<file path="src/rtl/mem_bus_pkg.sv">
`default_nettype none
// ============================================================================
// Module      : mem_bus_pkg
// Description : Shared types and constants for the memory bus controller:
//               FSM state enum, decoded region enum and the one-hot bus_sel
//               encodings, plus a helper mapping a region to its select.
// Revision    : 1.0 - initial release
// ============================================================================
package mem_bus_pkg;

  typedef enum logic [1:0] {
    ST_IDLE   = 2'd0,
    ST_STROBE = 2'd1,
    ST_WAIT   = 2'd2,
    ST_DONE   = 2'd3
  } state_e;

  typedef enum logic [1:0] {
    REG_NONE = 2'd0,
    REG_ROM  = 2'd1,
    REG_RAM  = 2'd2,
    REG_IO   = 2'd3
  } region_e;

  // bus_sel is {io, ram, rom}
  localparam logic [2:0] c_sel_none = 3'b000;
  localparam logic [2:0] c_sel_rom  = 3'b001;
  localparam logic [2:0] c_sel_ram  = 3'b010;
  localparam logic [2:0] c_sel_io   = 3'b100;

  function automatic logic [2:0] region_sel(input region_e region);
    case (region)
      REG_ROM: return c_sel_rom;
      REG_RAM: return c_sel_ram;
      REG_IO:  return c_sel_io;
      default: return c_sel_none;
    endcase
  endfunction

endpackage
`default_nettype wire

</file>
<file path="src/rtl/mem_bus_ctrl_if.sv">
`default_nettype none
// ============================================================================
// Module      : mem_bus_ctrl_if
// Description : Shared word-addressed memory bus. The controller is the
//               master (address, data, enables, strobes, region select);
//               the ROM/RAM/IO targets are the slave side (read data, IO
//               ready).
//   bus_addr      30  word address
//   bus_wdata     32  lane-aligned write data
//   bus_be         4  lane-aligned byte enables
//   bus_rd/bus_wr  1  one-cycle access strobes
//   bus_sel        3  one-hot region select {io, ram, rom}
//   bus_rdata_*   32  per-region read data
//   bus_ready_io   1  IO access completion
// Revision    : 1.0 - initial release
// ============================================================================
interface mem_bus_ctrl_if;
  logic [29:0] bus_addr;
  logic [31:0] bus_wdata;
  logic [3:0]  bus_be;
  logic        bus_rd;
  logic        bus_wr;
  logic [2:0]  bus_sel;
  logic [31:0] bus_rdata_rom;
  logic [31:0] bus_rdata_ram;
  logic [31:0] bus_rdata_io;
  logic        bus_ready_io;

  modport master (
    output bus_addr, bus_wdata, bus_be, bus_rd, bus_wr, bus_sel,
    input  bus_rdata_rom, bus_rdata_ram, bus_rdata_io, bus_ready_io
  );

  modport slave (
    input  bus_addr, bus_wdata, bus_be, bus_rd, bus_wr, bus_sel,
    output bus_rdata_rom, bus_rdata_ram, bus_rdata_io, bus_ready_io
  );
endinterface
`default_nettype wire

</file>
<file path="src/rtl/mem_bus_lane_align.sv">
`default_nettype none
// ============================================================================
// Module      : mem_bus_lane_align
// Description : Combinational byte-lane alignment between the CPU's
//               right-justified data/mask and the word bus lanes.
//   i_off       2  byte offset within the word
//   i_mask      4  right-justified byte mask
//   i_wdata    32  right-justified write data
//   i_rdata    32  raw word read data from the bus
//   o_be        4  byte enables shifted into lane position
//   o_wdata    32  write data shifted into lane position
//   o_rdata    32  read data shifted down to bit 0, zero-filled
//   o_overflow  1  mask shifted by offset spills past lane 3
// Revision    : 1.0 - initial release
// ============================================================================
module mem_bus_lane_align (
  input  logic [1:0]  i_off,
  input  logic [3:0]  i_mask,
  input  logic [31:0] i_wdata,
  input  logic [31:0] i_rdata,
  output logic [3:0]  o_be,
  output logic [31:0] o_wdata,
  output logic [31:0] o_rdata,
  output logic        o_overflow
);

  logic [7:0] w_be_wide;
  logic [4:0] w_bit_shift;

  // Shift in a double-width field so bits pushed past lane 3 stay visible
  // as the overflow indication instead of being silently dropped.
  assign w_be_wide   = {4'b0000, i_mask} << i_off;
  assign w_bit_shift = {i_off, 3'b000};

  assign o_be       = w_be_wide[3:0];
  assign o_overflow = |w_be_wide[7:4];
  assign o_wdata    = i_wdata << w_bit_shift;
  assign o_rdata    = i_rdata >> w_bit_shift;

endmodule
`default_nettype wire

</file>
<file path="src/rtl/mem_bus_ctrl.sv">
`default_nettype none
// ============================================================================
// Module      : mem_bus_ctrl
// Description : Terminates CPU memory-access requests. Decodes the byte
//               address into ROM/RAM/IO, aligns data and byte enables to
//               word lanes, drives the shared bus with a one-cycle strobe,
//               waits a fixed latency (ROM/RAM) or for ready (IO, with
//               timeout) and returns a one-cycle ma_done (with ma_err on
//               illegal access or IO timeout).
//   clk, rst          clock, asynchronous active-high reset
//   ma_addr      in   32  CPU byte address
//   ma_data_out  in   32  CPU write data, right-justified
//   ma_data_mask in    4  CPU byte mask, right-justified
//   ma_rd_req    in    1  read request level
//   ma_wr_req    in    1  write request level (wins over read)
//   ma_data_in   out  32  read data, right-justified, zero-filled
//   ma_done      out   1  one-cycle completion pulse
//   ma_err       out   1  one-cycle error pulse, with ma_done
//   bus               master side of mem_bus_ctrl_if
// Revision    : 1.0 - initial release
// ============================================================================
module mem_bus_ctrl
  import mem_bus_pkg::*;
#(
  parameter logic [31:0] ROM_BASE      = 32'h4000_0000,
  parameter int          ROM_SIZE_LOG2 = 14,
  parameter logic [31:0] RAM_BASE      = 32'h0000_0000,
  parameter int          RAM_SIZE_LOG2 = 14,
  parameter logic [31:0] IO_BASE       = 32'h8000_0000,
  parameter int          IO_SIZE_LOG2  = 16,
  parameter int          ROM_LAT       = 1,
  parameter int          RAM_LAT       = 1,
  parameter int          IO_TIMEOUT    = 255
) (
  input  logic          clk,
  input  logic          rst,
  input  logic [31:0]   ma_addr,
  input  logic [31:0]   ma_data_out,
  input  logic [3:0]    ma_data_mask,
  input  logic          ma_rd_req,
  input  logic          ma_wr_req,
  output logic [31:0]   ma_data_in,
  output logic          ma_done,
  output logic          ma_err,
  mem_bus_ctrl_if.master bus
);

  localparam logic [31:0] c_rom_mask = 32'((64'd1 << ROM_SIZE_LOG2) - 64'd1);
  localparam logic [31:0] c_ram_mask = 32'((64'd1 << RAM_SIZE_LOG2) - 64'd1);
  localparam logic [31:0] c_io_mask  = 32'((64'd1 << IO_SIZE_LOG2) - 64'd1);
  localparam logic [7:0]  c_rom_lat  = 8'(ROM_LAT);
  localparam logic [7:0]  c_ram_lat  = 8'(RAM_LAT);
  localparam logic [7:0]  c_io_last  = 8'(IO_TIMEOUT - 1);

  state_e      r_state;
  region_e     r_region;
  logic [1:0]  r_off;
  logic        r_is_wr;
  logic [7:0]  r_lat_cnt;
  logic [7:0]  r_tmo_cnt;

  region_e     w_region;
  logic        w_req;
  logic        w_legal;
  logic [1:0]  w_align_off;
  logic [3:0]  w_be;
  logic [31:0] w_wdata;
  logic [31:0] w_rdata_raw;
  logic [31:0] w_rdata_aligned;
  logic        w_overflow;
  logic        w_wait_end;
  logic        w_wait_err;

  // --------------------------------------------------------------------------
  // Address decode, ROM first, then RAM, then IO on overlap
  // --------------------------------------------------------------------------
  always_comb begin
    w_region = REG_NONE;
    if ((ma_addr & ~c_rom_mask) == ROM_BASE) begin
      w_region = REG_ROM;
    end else if ((ma_addr & ~c_ram_mask) == RAM_BASE) begin
      w_region = REG_RAM;
    end else if ((ma_addr & ~c_io_mask) == IO_BASE) begin
      w_region = REG_IO;
    end
  end

  assign w_req   = ma_rd_req | ma_wr_req;
  assign w_legal = (w_region != REG_NONE)
                 && !(ma_wr_req && (w_region == REG_ROM))
                 && !w_overflow;

  // --------------------------------------------------------------------------
  // Lane alignment. The aligner is shared: in IDLE it shifts the incoming
  // write data/mask using the live offset; afterwards it unshifts read data
  // using the offset latched at accept.
  // --------------------------------------------------------------------------
  assign w_align_off = (r_state == ST_IDLE) ? ma_addr[1:0] : r_off;

  always_comb begin
    w_rdata_raw = '0;
    case (r_region)
      REG_ROM: w_rdata_raw = bus.bus_rdata_rom;
      REG_RAM: w_rdata_raw = bus.bus_rdata_ram;
      REG_IO:  w_rdata_raw = bus.bus_rdata_io;
      default: w_rdata_raw = '0;
    endcase
  end

  mem_bus_lane_align u_lane_align (
    .i_off      (w_align_off),
    .i_mask     (ma_data_mask),
    .i_wdata    (ma_data_out),
    .i_rdata    (w_rdata_raw),
    .o_be       (w_be),
    .o_wdata    (w_wdata),
    .o_rdata    (w_rdata_aligned),
    .o_overflow (w_overflow)
  );

  // --------------------------------------------------------------------------
  // WAIT termination: fixed-latency regions finish when the down-counter
  // reads 1; IO finishes on ready, or errors out on its last allowed cycle.
  // Ready on the final cycle still counts as success.
  // --------------------------------------------------------------------------
  always_comb begin
    w_wait_end = 1'b0;
    w_wait_err = 1'b0;
    if (r_region == REG_IO) begin
      if (bus.bus_ready_io) begin
        w_wait_end = 1'b1;
      end else if (r_tmo_cnt == c_io_last) begin
        w_wait_end = 1'b1;
        w_wait_err = 1'b1;
      end
    end else begin
      w_wait_end = (r_lat_cnt == 8'd1);
    end
  end

  // --------------------------------------------------------------------------
  // Controller FSM with registered outputs
  // --------------------------------------------------------------------------
  always_ff @(posedge clk or posedge rst) begin
    if (rst) begin
      r_state       <= ST_IDLE;
      r_region      <= REG_NONE;
      r_off         <= '0;
      r_is_wr       <= 1'b0;
      r_lat_cnt     <= '0;
      r_tmo_cnt     <= '0;
      ma_data_in    <= '0;
      ma_done       <= 1'b0;
      ma_err        <= 1'b0;
      bus.bus_addr  <= '0;
      bus.bus_wdata <= '0;
      bus.bus_be    <= '0;
      bus.bus_rd    <= 1'b0;
      bus.bus_wr    <= 1'b0;
      bus.bus_sel   <= c_sel_none;
    end else begin
      // Pulses and read data live for a single cycle only
      ma_done    <= 1'b0;
      ma_err     <= 1'b0;
      ma_data_in <= '0;
      bus.bus_rd <= 1'b0;
      bus.bus_wr <= 1'b0;

      case (r_state)
        ST_IDLE: begin
          if (w_req) begin
            if (w_legal) begin
              r_region      <= w_region;
              r_off         <= ma_addr[1:0];
              r_is_wr       <= ma_wr_req;
              bus.bus_addr  <= ma_addr[31:2];
              bus.bus_sel   <= region_sel(w_region);
              bus.bus_be    <= w_be;
              bus.bus_wdata <= w_wdata;
              bus.bus_rd    <= ~ma_wr_req;
              bus.bus_wr    <= ma_wr_req;
              r_state       <= ST_STROBE;
            end else begin
              // Rejected without touching the bus
              ma_done <= 1'b1;
              ma_err  <= 1'b1;
              r_state <= ST_DONE;
            end
          end
        end

        ST_STROBE: begin
          r_lat_cnt <= (r_region == REG_ROM) ? c_rom_lat : c_ram_lat;
          r_tmo_cnt <= '0;
          r_state   <= ST_WAIT;
        end

        ST_WAIT: begin
          if (w_wait_end) begin
            ma_done     <= 1'b1;
            ma_err      <= w_wait_err;
            ma_data_in  <= (r_is_wr || w_wait_err) ? 32'd0 : w_rdata_aligned;
            bus.bus_sel <= c_sel_none;
            bus.bus_be  <= '0;
            r_lat_cnt   <= '0;
            r_tmo_cnt   <= '0;
            r_state     <= ST_DONE;
          end else begin
            r_lat_cnt <= r_lat_cnt - 8'd1;
            r_tmo_cnt <= r_tmo_cnt + 8'd1;
          end
        end

        ST_DONE: begin
          r_state <= ST_IDLE;
        end

        default: begin
          r_state <= ST_IDLE;
        end
      endcase
    end
  end

endmodule
`default_nettype wire

</file>
<file path="src/flat_wrapper.sv">
// flat-port wrapper written by rule: the top's interface ports become plain ports
module mem_bus_ctrl_flat import mem_bus_pkg::*;
#(
  parameter logic [31:0] ROM_BASE      = 32'h4000_0000,
  parameter int          ROM_SIZE_LOG2 = 14,
  parameter logic [31:0] RAM_BASE      = 32'h0000_0000,
  parameter int          RAM_SIZE_LOG2 = 14,
  parameter logic [31:0] IO_BASE       = 32'h8000_0000,
  parameter int          IO_SIZE_LOG2  = 16,
  parameter int          ROM_LAT       = 1,
  parameter int          RAM_LAT       = 1,
  parameter int          IO_TIMEOUT    = 255
)
  (clk, rst, ma_addr, ma_data_out, ma_data_mask, ma_rd_req, ma_wr_req, ma_data_in, ma_done, ma_err, bus_bus_addr, bus_bus_wdata, bus_bus_be, bus_bus_rd, bus_bus_wr, bus_bus_sel, bus_bus_rdata_rom, bus_bus_rdata_ram, bus_bus_rdata_io, bus_bus_ready_io);
  mem_bus_ctrl_if bus_i ();
  input  logic clk;
  input  logic rst;
  input  logic [31:0] ma_addr;
  input  logic [31:0] ma_data_out;
  input  logic [3:0] ma_data_mask;
  input  logic ma_rd_req;
  input  logic ma_wr_req;
  output logic [31:0] ma_data_in;
  output logic ma_done;
  output logic ma_err;
  output wire logic [$bits(bus_i.bus_addr)-1:0] bus_bus_addr;
  output wire logic [$bits(bus_i.bus_wdata)-1:0] bus_bus_wdata;
  output wire logic [$bits(bus_i.bus_be)-1:0] bus_bus_be;
  output wire logic [$bits(bus_i.bus_rd)-1:0] bus_bus_rd;
  output wire logic [$bits(bus_i.bus_wr)-1:0] bus_bus_wr;
  output wire logic [$bits(bus_i.bus_sel)-1:0] bus_bus_sel;
  input wire logic [$bits(bus_i.bus_rdata_rom)-1:0] bus_bus_rdata_rom;
  input wire logic [$bits(bus_i.bus_rdata_ram)-1:0] bus_bus_rdata_ram;
  input wire logic [$bits(bus_i.bus_rdata_io)-1:0] bus_bus_rdata_io;
  input wire logic [$bits(bus_i.bus_ready_io)-1:0] bus_bus_ready_io;
  assign bus_bus_addr = bus_i.bus_addr;
  assign bus_bus_wdata = bus_i.bus_wdata;
  assign bus_bus_be = bus_i.bus_be;
  assign bus_bus_rd = bus_i.bus_rd;
  assign bus_bus_wr = bus_i.bus_wr;
  assign bus_bus_sel = bus_i.bus_sel;
  assign bus_i.bus_rdata_rom = bus_bus_rdata_rom;
  assign bus_i.bus_rdata_ram = bus_bus_rdata_ram;
  assign bus_i.bus_rdata_io = bus_bus_rdata_io;
  assign bus_i.bus_ready_io = bus_bus_ready_io;
  mem_bus_ctrl #(.ROM_BASE(ROM_BASE), .ROM_SIZE_LOG2(ROM_SIZE_LOG2), .RAM_BASE(RAM_BASE), .RAM_SIZE_LOG2(RAM_SIZE_LOG2), .IO_BASE(IO_BASE), .IO_SIZE_LOG2(IO_SIZE_LOG2), .ROM_LAT(ROM_LAT), .RAM_LAT(RAM_LAT), .IO_TIMEOUT(IO_TIMEOUT)) u_core (.clk(clk), .rst(rst), .ma_addr(ma_addr), .ma_data_out(ma_data_out), .ma_data_mask(ma_data_mask), .ma_rd_req(ma_rd_req), .ma_wr_req(ma_wr_req), .ma_data_in(ma_data_in), .ma_done(ma_done), .ma_err(ma_err), .bus(bus_i));
endmodule
</file>
<file path="config.mk">
export PLATFORM = ihp-sg13g2
export DESIGN_NAME = mem_bus_ctrl_flat
export DESIGN_NICKNAME = d
export VERILOG_FILES = /design/src/rtl/mem_bus_pkg.sv /design/src/rtl/mem_bus_ctrl_if.sv /design/src/rtl/mem_bus_lane_align.sv /design/src/rtl/mem_bus_ctrl.sv /design/src/flat_wrapper.sv
export SDC_FILE = /design/constraint.sdc
export NUM_CORES = 1
export LEC_CHECK = 0
export BUFFER_PORTS_ARGS = -buffer_cell sg13g2_buf_2
export CORE_MARGIN = 25
export CORE_UTILIZATION = 56
export CTS_BUF_LIST = sg13g2_buf_8
export CTS_CLUSTER_SIZE = 6
export DETAILED_ROUTE_END_ITERATION = 7
export GPL_TIMING_DRIVEN = 0
export HOLD_SLACK_MARGIN = 0.03
export PLACE_DENSITY = 0.9
export SYNTH_ARGS = -nofsm -noshare
export SYNTH_HDL_FRONTEND = slang
export SYNTH_SLANG_ARGS = --single-unit
</file>
<file path="constraint.sdc">
create_clock -name clk -period 6.7 [get_ports clk]
set_input_delay 1.34 -clock clk [delete_from_list [all_inputs] [get_ports clk]]
set_output_delay 1.34 -clock clk [all_outputs]
set_load 0.02 [all_outputs]
</file>
==> metrics.md, run 1 <==
| Metric | Value |
|---|---|
| CORE AREA | roughly 21000 um^2 |
| Clock sink count | approximately 130 |
| CP Launch Type | input port |
| Crit-path most repeated cell | buf_1 |
| Fin area | roughly 16000 um^2 |
| Initial DRT Pass Iterations | 5 |
| Critical-path top delay cell | buf_1 |
| DRC Markers | 0 |
| Largest net degree at the start of global routing | 17 |
| Root buffer cell | buf_8 |
| Top cell type's share of synthesized area | 51.70% |
| Period minus WS final | between 3000 and 4000 ps |
| First DRT Iteration DRCs | around 580 |
| Area of placed instances | between 15000 and 20000 um^2 |
| Initial Util | 57.69% |
| Leakage | ~0.44 uW |
| RR Startpoint | u_core.r_state[1] |
| Post-synthesis xor/xnor area fraction | 0.5983% |
| Max-fanout violation count | 1 |
| Main flop type after synthesis | dfrbpq_1 |
| Hold Slack | about 270 ps |
| Final total power | 2370 uW |
| Die Ht | ~200 um |
| Hold endpoint | u_core.bus.bus_addr[22] |
| Initial antenna violation count | 0 |
| Area Growth Syn to Fin | 33.71% |
| Critical path's largest stage delay | roughly 250 ps |
| R2r setup slk | roughly 4000 ps |
| Failing checks | max-fanout violations |
| DP HPWL | 29.69 mm |
| Slew headroom | between 80 and 90% |
| Cell taking the most area after synthesis | dfrbpq_1 |
| Setup repair bufs after CTS | 0 |
| Arrival time of the worst setup path | around 3300 ps |
| Width of the die | between 150 and 200 um |
| Synth unique cells | 34 |
| Cell breakdown of the critical path | buf_2 > nor4_2 > nand4_1 > buf_4 > nor4_2 > buf_1 > o21ai_1 > buf_4 > buf_16 > buf_1 > buf_16 > buf_1 > mux2_1 |
| Clock buffer depth | 3 |
| RSZ-0062 raised after global routing | false |
| CTS tree | built |
| # nets final | 1204 |
| Post-Syn Instances | 648 |
| Clock-pin slew on the worst setup and hold paths | approximately 20 ps |
| Die area | approximately 39000 um^2 |
| Buffer and inverter count on the worst path | 8 |
| Vias per cell | 6.337 |
| Max Slew Vio Count | 0 |
| Tightest Pin Transition | ~370 ps |
| First-pass GRT wire length | roughly 53 mm |
| Vias in the first global route | 6551 |
| Final hold vios | 0 |
| Status | finished with violations |
| Compound-Gate Fraction of Synth Area | between 10 and 15% |
| Worst Hold Class | reg2reg |
| Routability cong. | 0.6013 |
| Post_cts resized | 0 |
| # hold bufs at CTS | 0 |
| Wire length on Metal4 | about 2.2 mm |
| Main combinational cell family by area after synthesis | multiplexers |
| Well tap count | 0 |
| Synthesized Nets | a little over 800 |
| Metal2 wire length | between 15 and 20 mm |
| Drt total wl | between 30 and 40 mm |
| Worst Path Required | 6880 ps |
| Antenna Nets Post-Route | 0 |
| Drt wl/cell | 35.43 um |
| Nature of the critical path endpoint | register |
| FMAX | between 300 and 400 MHz |
| #FFs+latches synth | approximately 130 |
| H-tree depth | 5 |
| CTS buffer count | between 40 and 50 |
| Synth warnings | 1 |
| Number of fill cells in the layout | around 840 |
| Share of cells above drive strength 1 | between 30% and 40% |
| # rows | 38 |
| DR vias | between 6000 and 7000 |
| Metal3 wire len | 14.70 mm |
| I/O pin count | approximately 270 |
| Hold_sp | u_core.bus.bus_addr[22] |
| GR Util All Layers | between 10% and 20% |
| Simple-gate share of the synthesized area | ~15% |
| Setup TNS | 0 ps |
| CP Class | in2reg |
| Setup-failing EPs final | 0 |
| Gr ovfl total | 0 |
| Crit path max-delay family | buffers and inverters |
| Sequential area share after synthesis | 51.70% |
| R2R cell count | 15 |
| R2r endpoint | u_core.r_off[1] |
| Hold Crit Depth | 1 |
| Worst-skew pair later-pin latency | approximately 300 ps |
| ANT cells | 0 |
| PD cells | between 100 and 150 nW/um^2 |
| Post-synthesis mux area share | approximately 17% |
| # Max-Cap Violations | 0 |
| Port bufs | approximately 270 |
| Tcrit/Tclk final | 47.14% |
| Worst Clk Skew | between 10 and 15 ps |
| Critical-path maximum fanout | 8 |
| Peak VDD IR | a little over 2 mV |
| Dominant cells by area after synthesis | dfrbpq_1 (52%), mux2_1 (17%), a22oi_1 (3.8%) |
| Synthesized cell area | 12130 um^2 |
| Post-Syn Area per Cell | ~19 um^2 |
==> registers in the layout, indices dropped and copies added (netlist names) <==
register / flops
u_core.r_lat_cnt: 8
u_core.r_state: 2
u_core.ma_done: 1
u_core.ma_data_in: 32
u_core.r_tmo_cnt: 8
u_core.r_region: 2
u_core.bus.bus_rd: 1
u_core.bus.bus_addr: 30
u_core.bus.bus_wdata: 32
u_core.bus.bus_wr: 1
u_core.r_is_wr: 1
u_core.r_off: 2
u_core.ma_err: 1
u_core.bus.bus_sel: 3
u_core.bus.bus_be: 4
==> per-stage QoR <==
stage	std cells	util [%]	worst slack (ps)
floorplan	648	-	2963
global placement	921	69.47	2211
detailed placement	984	71.64	3236
CTS	1033	77.14	3554
global route	1033	77.14	3446
finish	1033	77.14	3542
==> cell usage in the layout (no fill, tap or decap), drive strengths merged <==
cell type  netlist  final
a21o             6      6
a21oi           32     32
a221oi           9      9
a22oi           42     42
and2            19     19
and3             5      5
and4             1      1
buf             50    435
dfrbpq         128    128
inv             16     16
mux2           111    111
nand2           56     56
nand2b           9      9
nand3           13     13
nand3b           1      1
nand4            3      3
nor2            64     64
nor2b           12     12
nor3             9      9
nor4             7      7
o21ai           40     40
or2              7      7
or3              2      2
or4              1      1
xnor2            3      3
xor2             2      2
==> metal layers <==
metal | GRT usage (%) | part of all wire, % | up-vias
Metal4 | 0.3068 | 6.1 | 7
Metal5 | 0 | 0.15 | -
Metal2 | 33.26 | 54 | 3054
Metal1 | - | - | 3158
Metal3 | 17.41 | 40 | 327
==> power breakdown <==
group / internal [uW] / total, uW / switching (uW)
combinational: 191 / 435 / 244
sequential: 1110 / 1130 / 25.2
clock: 534 / 800 / 266
total: 1830 / 2370 / 535
==> Yosys cell counts (4+ instances only) <==
library cell	n
a21oi_1	31
and2_1	19
a22oi_1	42
o21ai_1	40
nor2_1	61
nor2b_1	12
buf_1	28
nand2b_1	8
a221oi_1	9
buf_4	9
nand2_1	56
nor4_2	4
mux2_1	111
a21o_1	6
nand3_1	13
or2_1	7
and3_1	5
nor3_1	9
dfrbpq_1	128
inv_1	16
buf_2	8
==> layout make-up <==
class	instances	area [um^2]	share of cell area (%)
flip-flops and latches	128	6271	38.66
multi-input cells	454	5206	32.09
repair buffers	336	2934	18.09
clock buffers	49	1156	7.125
plain buffers	50	567.9	3.501
inverters	16	87.09	0.5369
==> worst max path at each step <==
stage                             end  cells past startpoint  slack (ps)   startpoint
2_1_floorplan  u_core.bus.bus_addr[0]                      1        2960          rst
6_report              u_core.r_off[1]                     13        3540  ma_addr[21]
3_3_place_gp    u_core.ma_data_in[10]                      2        2210          rst
4_1_cts        u_core.bus.bus_addr[0]                     13        3550  ma_addr[21]
3_5_place_dp   u_core.bus.bus_addr[0]                     13        3240  ma_addr[21]
5_1_grt        u_core.bus.bus_addr[3]                     13        3450  ma_addr[21]
==> cells by family (layout without fill, tap and decap cells) <==
kind of cell	after synthesis	after routing
DFF	128	128
and+or+nand+nor	209	209
muxes	111	111
AOI/OAI and AO/OA	129	129
xor gates and xnor gates	5	5
buffers and inverters	66	451
No activity file was read; power rests on OpenSTA's default activity.
==> run 2: changes to the inputs <==
--- a/config.mk
+++ b/config.mk
@@ -7,13 +7,13 @@
 export LEC_CHECK = 0
 export BUFFER_PORTS_ARGS = -buffer_cell sg13g2_buf_2
 export CORE_MARGIN = 25
-export CORE_UTILIZATION = 56
+export CORE_UTILIZATION = 47
 export CTS_BUF_LIST = sg13g2_buf_8
 export CTS_CLUSTER_SIZE = 6
 export DETAILED_ROUTE_END_ITERATION = 7
 export GPL_TIMING_DRIVEN = 0
 export HOLD_SLACK_MARGIN = 0.03
-export PLACE_DENSITY = 0.9
+export PLACE_DENSITY = 0.81
 export SYNTH_ARGS = -nofsm -noshare
 export SYNTH_HDL_FRONTEND = slang
 export SYNTH_SLANG_ARGS = --single-unit
==> constraint.sdc (replaced) <==
create_clock -name clk -period 2.8 [get_ports clk]
set_input_delay 0.56 -clock clk [delete_from_list [all_inputs] [get_ports clk]]
set_output_delay 0.56 -clock clk [all_outputs]
set_load 0.02 [all_outputs]
==> run 2 against run 1 <==
  * The run still ends with max-fanout violations unresolved
  * Wire length down 1.8%
  * Sequential power is 140% higher
  * Critical path depth is 3 higher
  * Worst setup slack got worse by 3300 ps
  * Global-route usage fell by 1.8 points
  * Register-to-register slack lost 3900 ps
  * Flip-flop and latch count unchanged
  * Sequential share of layout area hardly changed
  * Power increased by 140%
  * Cell count barely moved
  * Clock skew up 2.7 ps
==> metrics.md, run 2 (synthesis gave the netlist of run 1 again) <==
| Metric | Value |
|---|---|
| Setup TNS | 0 ps (unchanged) |
| Drt wl/cell | 34.84 um (-1.7%) |
| Failing checks | max-fanout violations |
| Worst Clk Skew | 13.19 ps (+2.681 ps) |
| Clock-pin slew on the worst setup and hold paths | 20 ps (about the same) |
| Root buffer cell | buf_8 |
| # rows | 42 (+11%) |
| CTS tree | built |
| Gr ovfl total | 0 (unchanged) |
| Metal2 wire length | 19.33 mm (-1.4%) |
| Worst-skew pair later-pin latency | 310 ps (about the same) |
| CTS buffer count | 49 (unchanged) |
| Largest regs | u_core.bus.bus_wdata (32), u_core.ma_data_in (32), u_core.bus.bus_addr (30) |
| Status | finished with violations |
| ANT cells | 0 (unchanged) |
| Clock buffer depth | 3 (unchanged) |
| Clock sink count | 128 (unchanged) |
| First DRT Iteration DRCs | 505 (-12%) |
| Number of fill cells in the layout | 1273 (+51%) |
| CORE AREA | 25380 um^2 (+21%) |
| Most common cell after layout, fill and taps aside | buf_2 |
| CP Launch Type | register |
| P_sw | 1220 uW (+130%) |
| Max-fanout violation count | 1 (unchanged) |
| CP Class | reg2reg |
| Port bufs | 273 (unchanged) |
| Period minus WS final | between 2000 and 3000 ps |
| Antenna Nets Post-Route | 0 (unchanged) |
| I/O pin count | 274 (unchanged) |
| Width of the die | 210.7 um (+6.8%) |
| Pint | 4389 uW (+140%) |
| Nature of the critical path endpoint | register |
| Worst Hold Class | reg2reg |
| Setup-failing EPs final | 0 (unchanged) |
| Critical-path maximum fanout | 8 (unchanged) |
| Initial DRT Pass Iterations | 5 (unchanged) |
| Well tap count | 0 (unchanged) |
| Leakage | 0.6888 uW (+57%) |
| Peak VDD IR | 6.532 mV (+220%) |
| RSZ-0062 raised after global routing | false |
| Sequential Power Share | 48.4% (+0.5 points) |
| Logic gate share of total power | 18.2% (-0.2 points) |
| Post_cts resized | 0 (unchanged) |
| Most frequent cells in the layout | buf_2 (281), dfrbpq_1 (128), mux2_1 (111), buf_1 (90), nor2_1 (61) |
| Tightest Pin Transition | 379.9 ps (+14.12 ps) |
| PD cells | 345.9 nW/um^2 (+140%) |
| Max Slew Vio Count | 0 (unchanged) |
| DR vias | 6391 (-2.4%) |
| Vias per cell | 6.193 (-2.3%) |
| Slew headroom | 84.85% (-0.56 points) |
| Worst Path Required | 2960 ps (-3920 ps) |
| Share of cells above drive strength 1 | 34.30% (+0.13 points) |
| Clock network fraction of total power | 33.4% (-0.4 points) |
| Final Core Density | 63.90% (-13 points) |
| H-tree depth | 5 (unchanged) |
| Initial Util | 47.80% (-9.9 points) |
| Vias in the first global route | 6527 (-0.37%) |
| Final hold vios | 0 (unchanged) |
| DRC Markers | 0 (unchanged) |
| DP HPWL | 29.90 mm (+0.71%) |
| Metal3 wire len | 15.27 mm (+3.9%) |
| Sw Ratio | 21.74% (-0.85 points) |
| Wire length on Metal4 | 1.331 mm (-40%) |
| Setup repair bufs after CTS | 0 (unchanged) |
| First-pass GRT wire length | 51.24 mm (-2.5%) |
| Tcrit/Tclk final | ~92% |
| Largest net degree at the start of global routing | 17 (unchanged) |
| # nets final | 1203 (-0.083%) |
| Area Growth Syn to Fin | 33.67% (about the same) |
| Die Ht | 210.7 um (+6.8%) |
| GR Util All Layers | 10.50% (-1.8 points) |
| # hold bufs at CTS | 0 (unchanged) |
| Routability cong. | 0.6021 (+0.13%) |
| Die area | 44380 um^2 (+14%) |
| Drt total wl | 35.95 mm (-1.8%) |
| Initial antenna violation count | 0 (unchanged) |
| Arrival time of the worst setup path | 2740 ps (-600 ps) |
| FMAX | around 390 MHz |
| # Max-Cap Violations | 0 (unchanged) |
## run 2: cell types whose count changed in the layout (fill, tap and decap cells not counted)
| cell | previous run | this run |
|---|---|---|
| inv_2 | 0 | 1 |
| buf_1 | 91 | 90 |
| inv_1 | 16 | 15 |
## run 2: final timing paths
path                       cells after the start                     from  slack (ps)                  endpoint
max                                           16        u_core.r_state[1]         220  u_core.bus.bus_wdata[20]
min                                            1  u_core.bus.bus_addr[19]         270   u_core.bus.bus_addr[19]
max reg2reg                                   16        u_core.r_state[1]         220  u_core.bus.bus_wdata[20]
min reg2reg                                    1  u_core.bus.bus_addr[19]         270   u_core.bus.bus_addr[19]
max in group asynchronous                      6                      rst        1460     u_core.ma_data_in[20]
min in group asynchronous                      4                      rst         770   u_core.bus.bus_wdata[1]
## run 2: power by group through the flow
stage                     combinational [uW]  clock [uW]  sequential (uW)
after floorplan                          646           0             2740
after global placement                   936           0             2730
after detailed placement                1000           0             2730
after CTS                               1010        1880             2710
after global routing                    1110        1970             2720
final                                   1020        1870             2710
## run 2: per-stage QoR
step | power, uW | setup WS (ps) | std cells | cell area [um^2] | hold WS, ps
3_5_place_dp | 3733 | 18.58 | 983 | 15060 | 263.9
4_1_cts | 5607 | 220.7 | 1032 | 16220 | 271.1
5_1_grt | 5803 | 44.43 | 1032 | 16220 | 275.0
3_3_place_gp | 3670 | 386.2 | 921 | 14610 | 262.9
6_report | 5609 | 219.8 | 1032 | 16220 | 267.3
2_1_floorplan | 3388 | 911.4 | 648 | 12130 | 277.7
## run 2: layer usage
metal	share of wire (%)	track usage [%]	vias to the layer above
Metal5	0.075	0	-
Metal4	3.7	0.1277	6
Metal3	42	16.07	199
Metal2	54	26.99	3024
Metal1	-	-	3162
## run 2: critical path: stages, from the launching register on
cell and delay [ps]:
dfrbpq_1 180, buf_8 90, nor2_2 70, buf_8 80, buf_1 180, mux2_1 160
buf_4 100, buf_1 190, mux2_1 210, o21ai_1 90, buf_4 130, buf_16 80
buf_1 310, buf_4 210, buf_1 210, nand2_1 100, o21ai_1 50
## run 2: cell type report
class / count / area (um^2) / area share, %
Clock buffer: 49 / 1156 / 7.128
Inverter: 16 / 88.91 / 0.5483
Timing Repair Buffer: 335 / 2927 / 18.05
Buffer: 50 / 567.9 / 3.502
Multi-Input combinational cell: 454 / 5206 / 32.10
Sequential cell: 128 / 6271 / 38.67
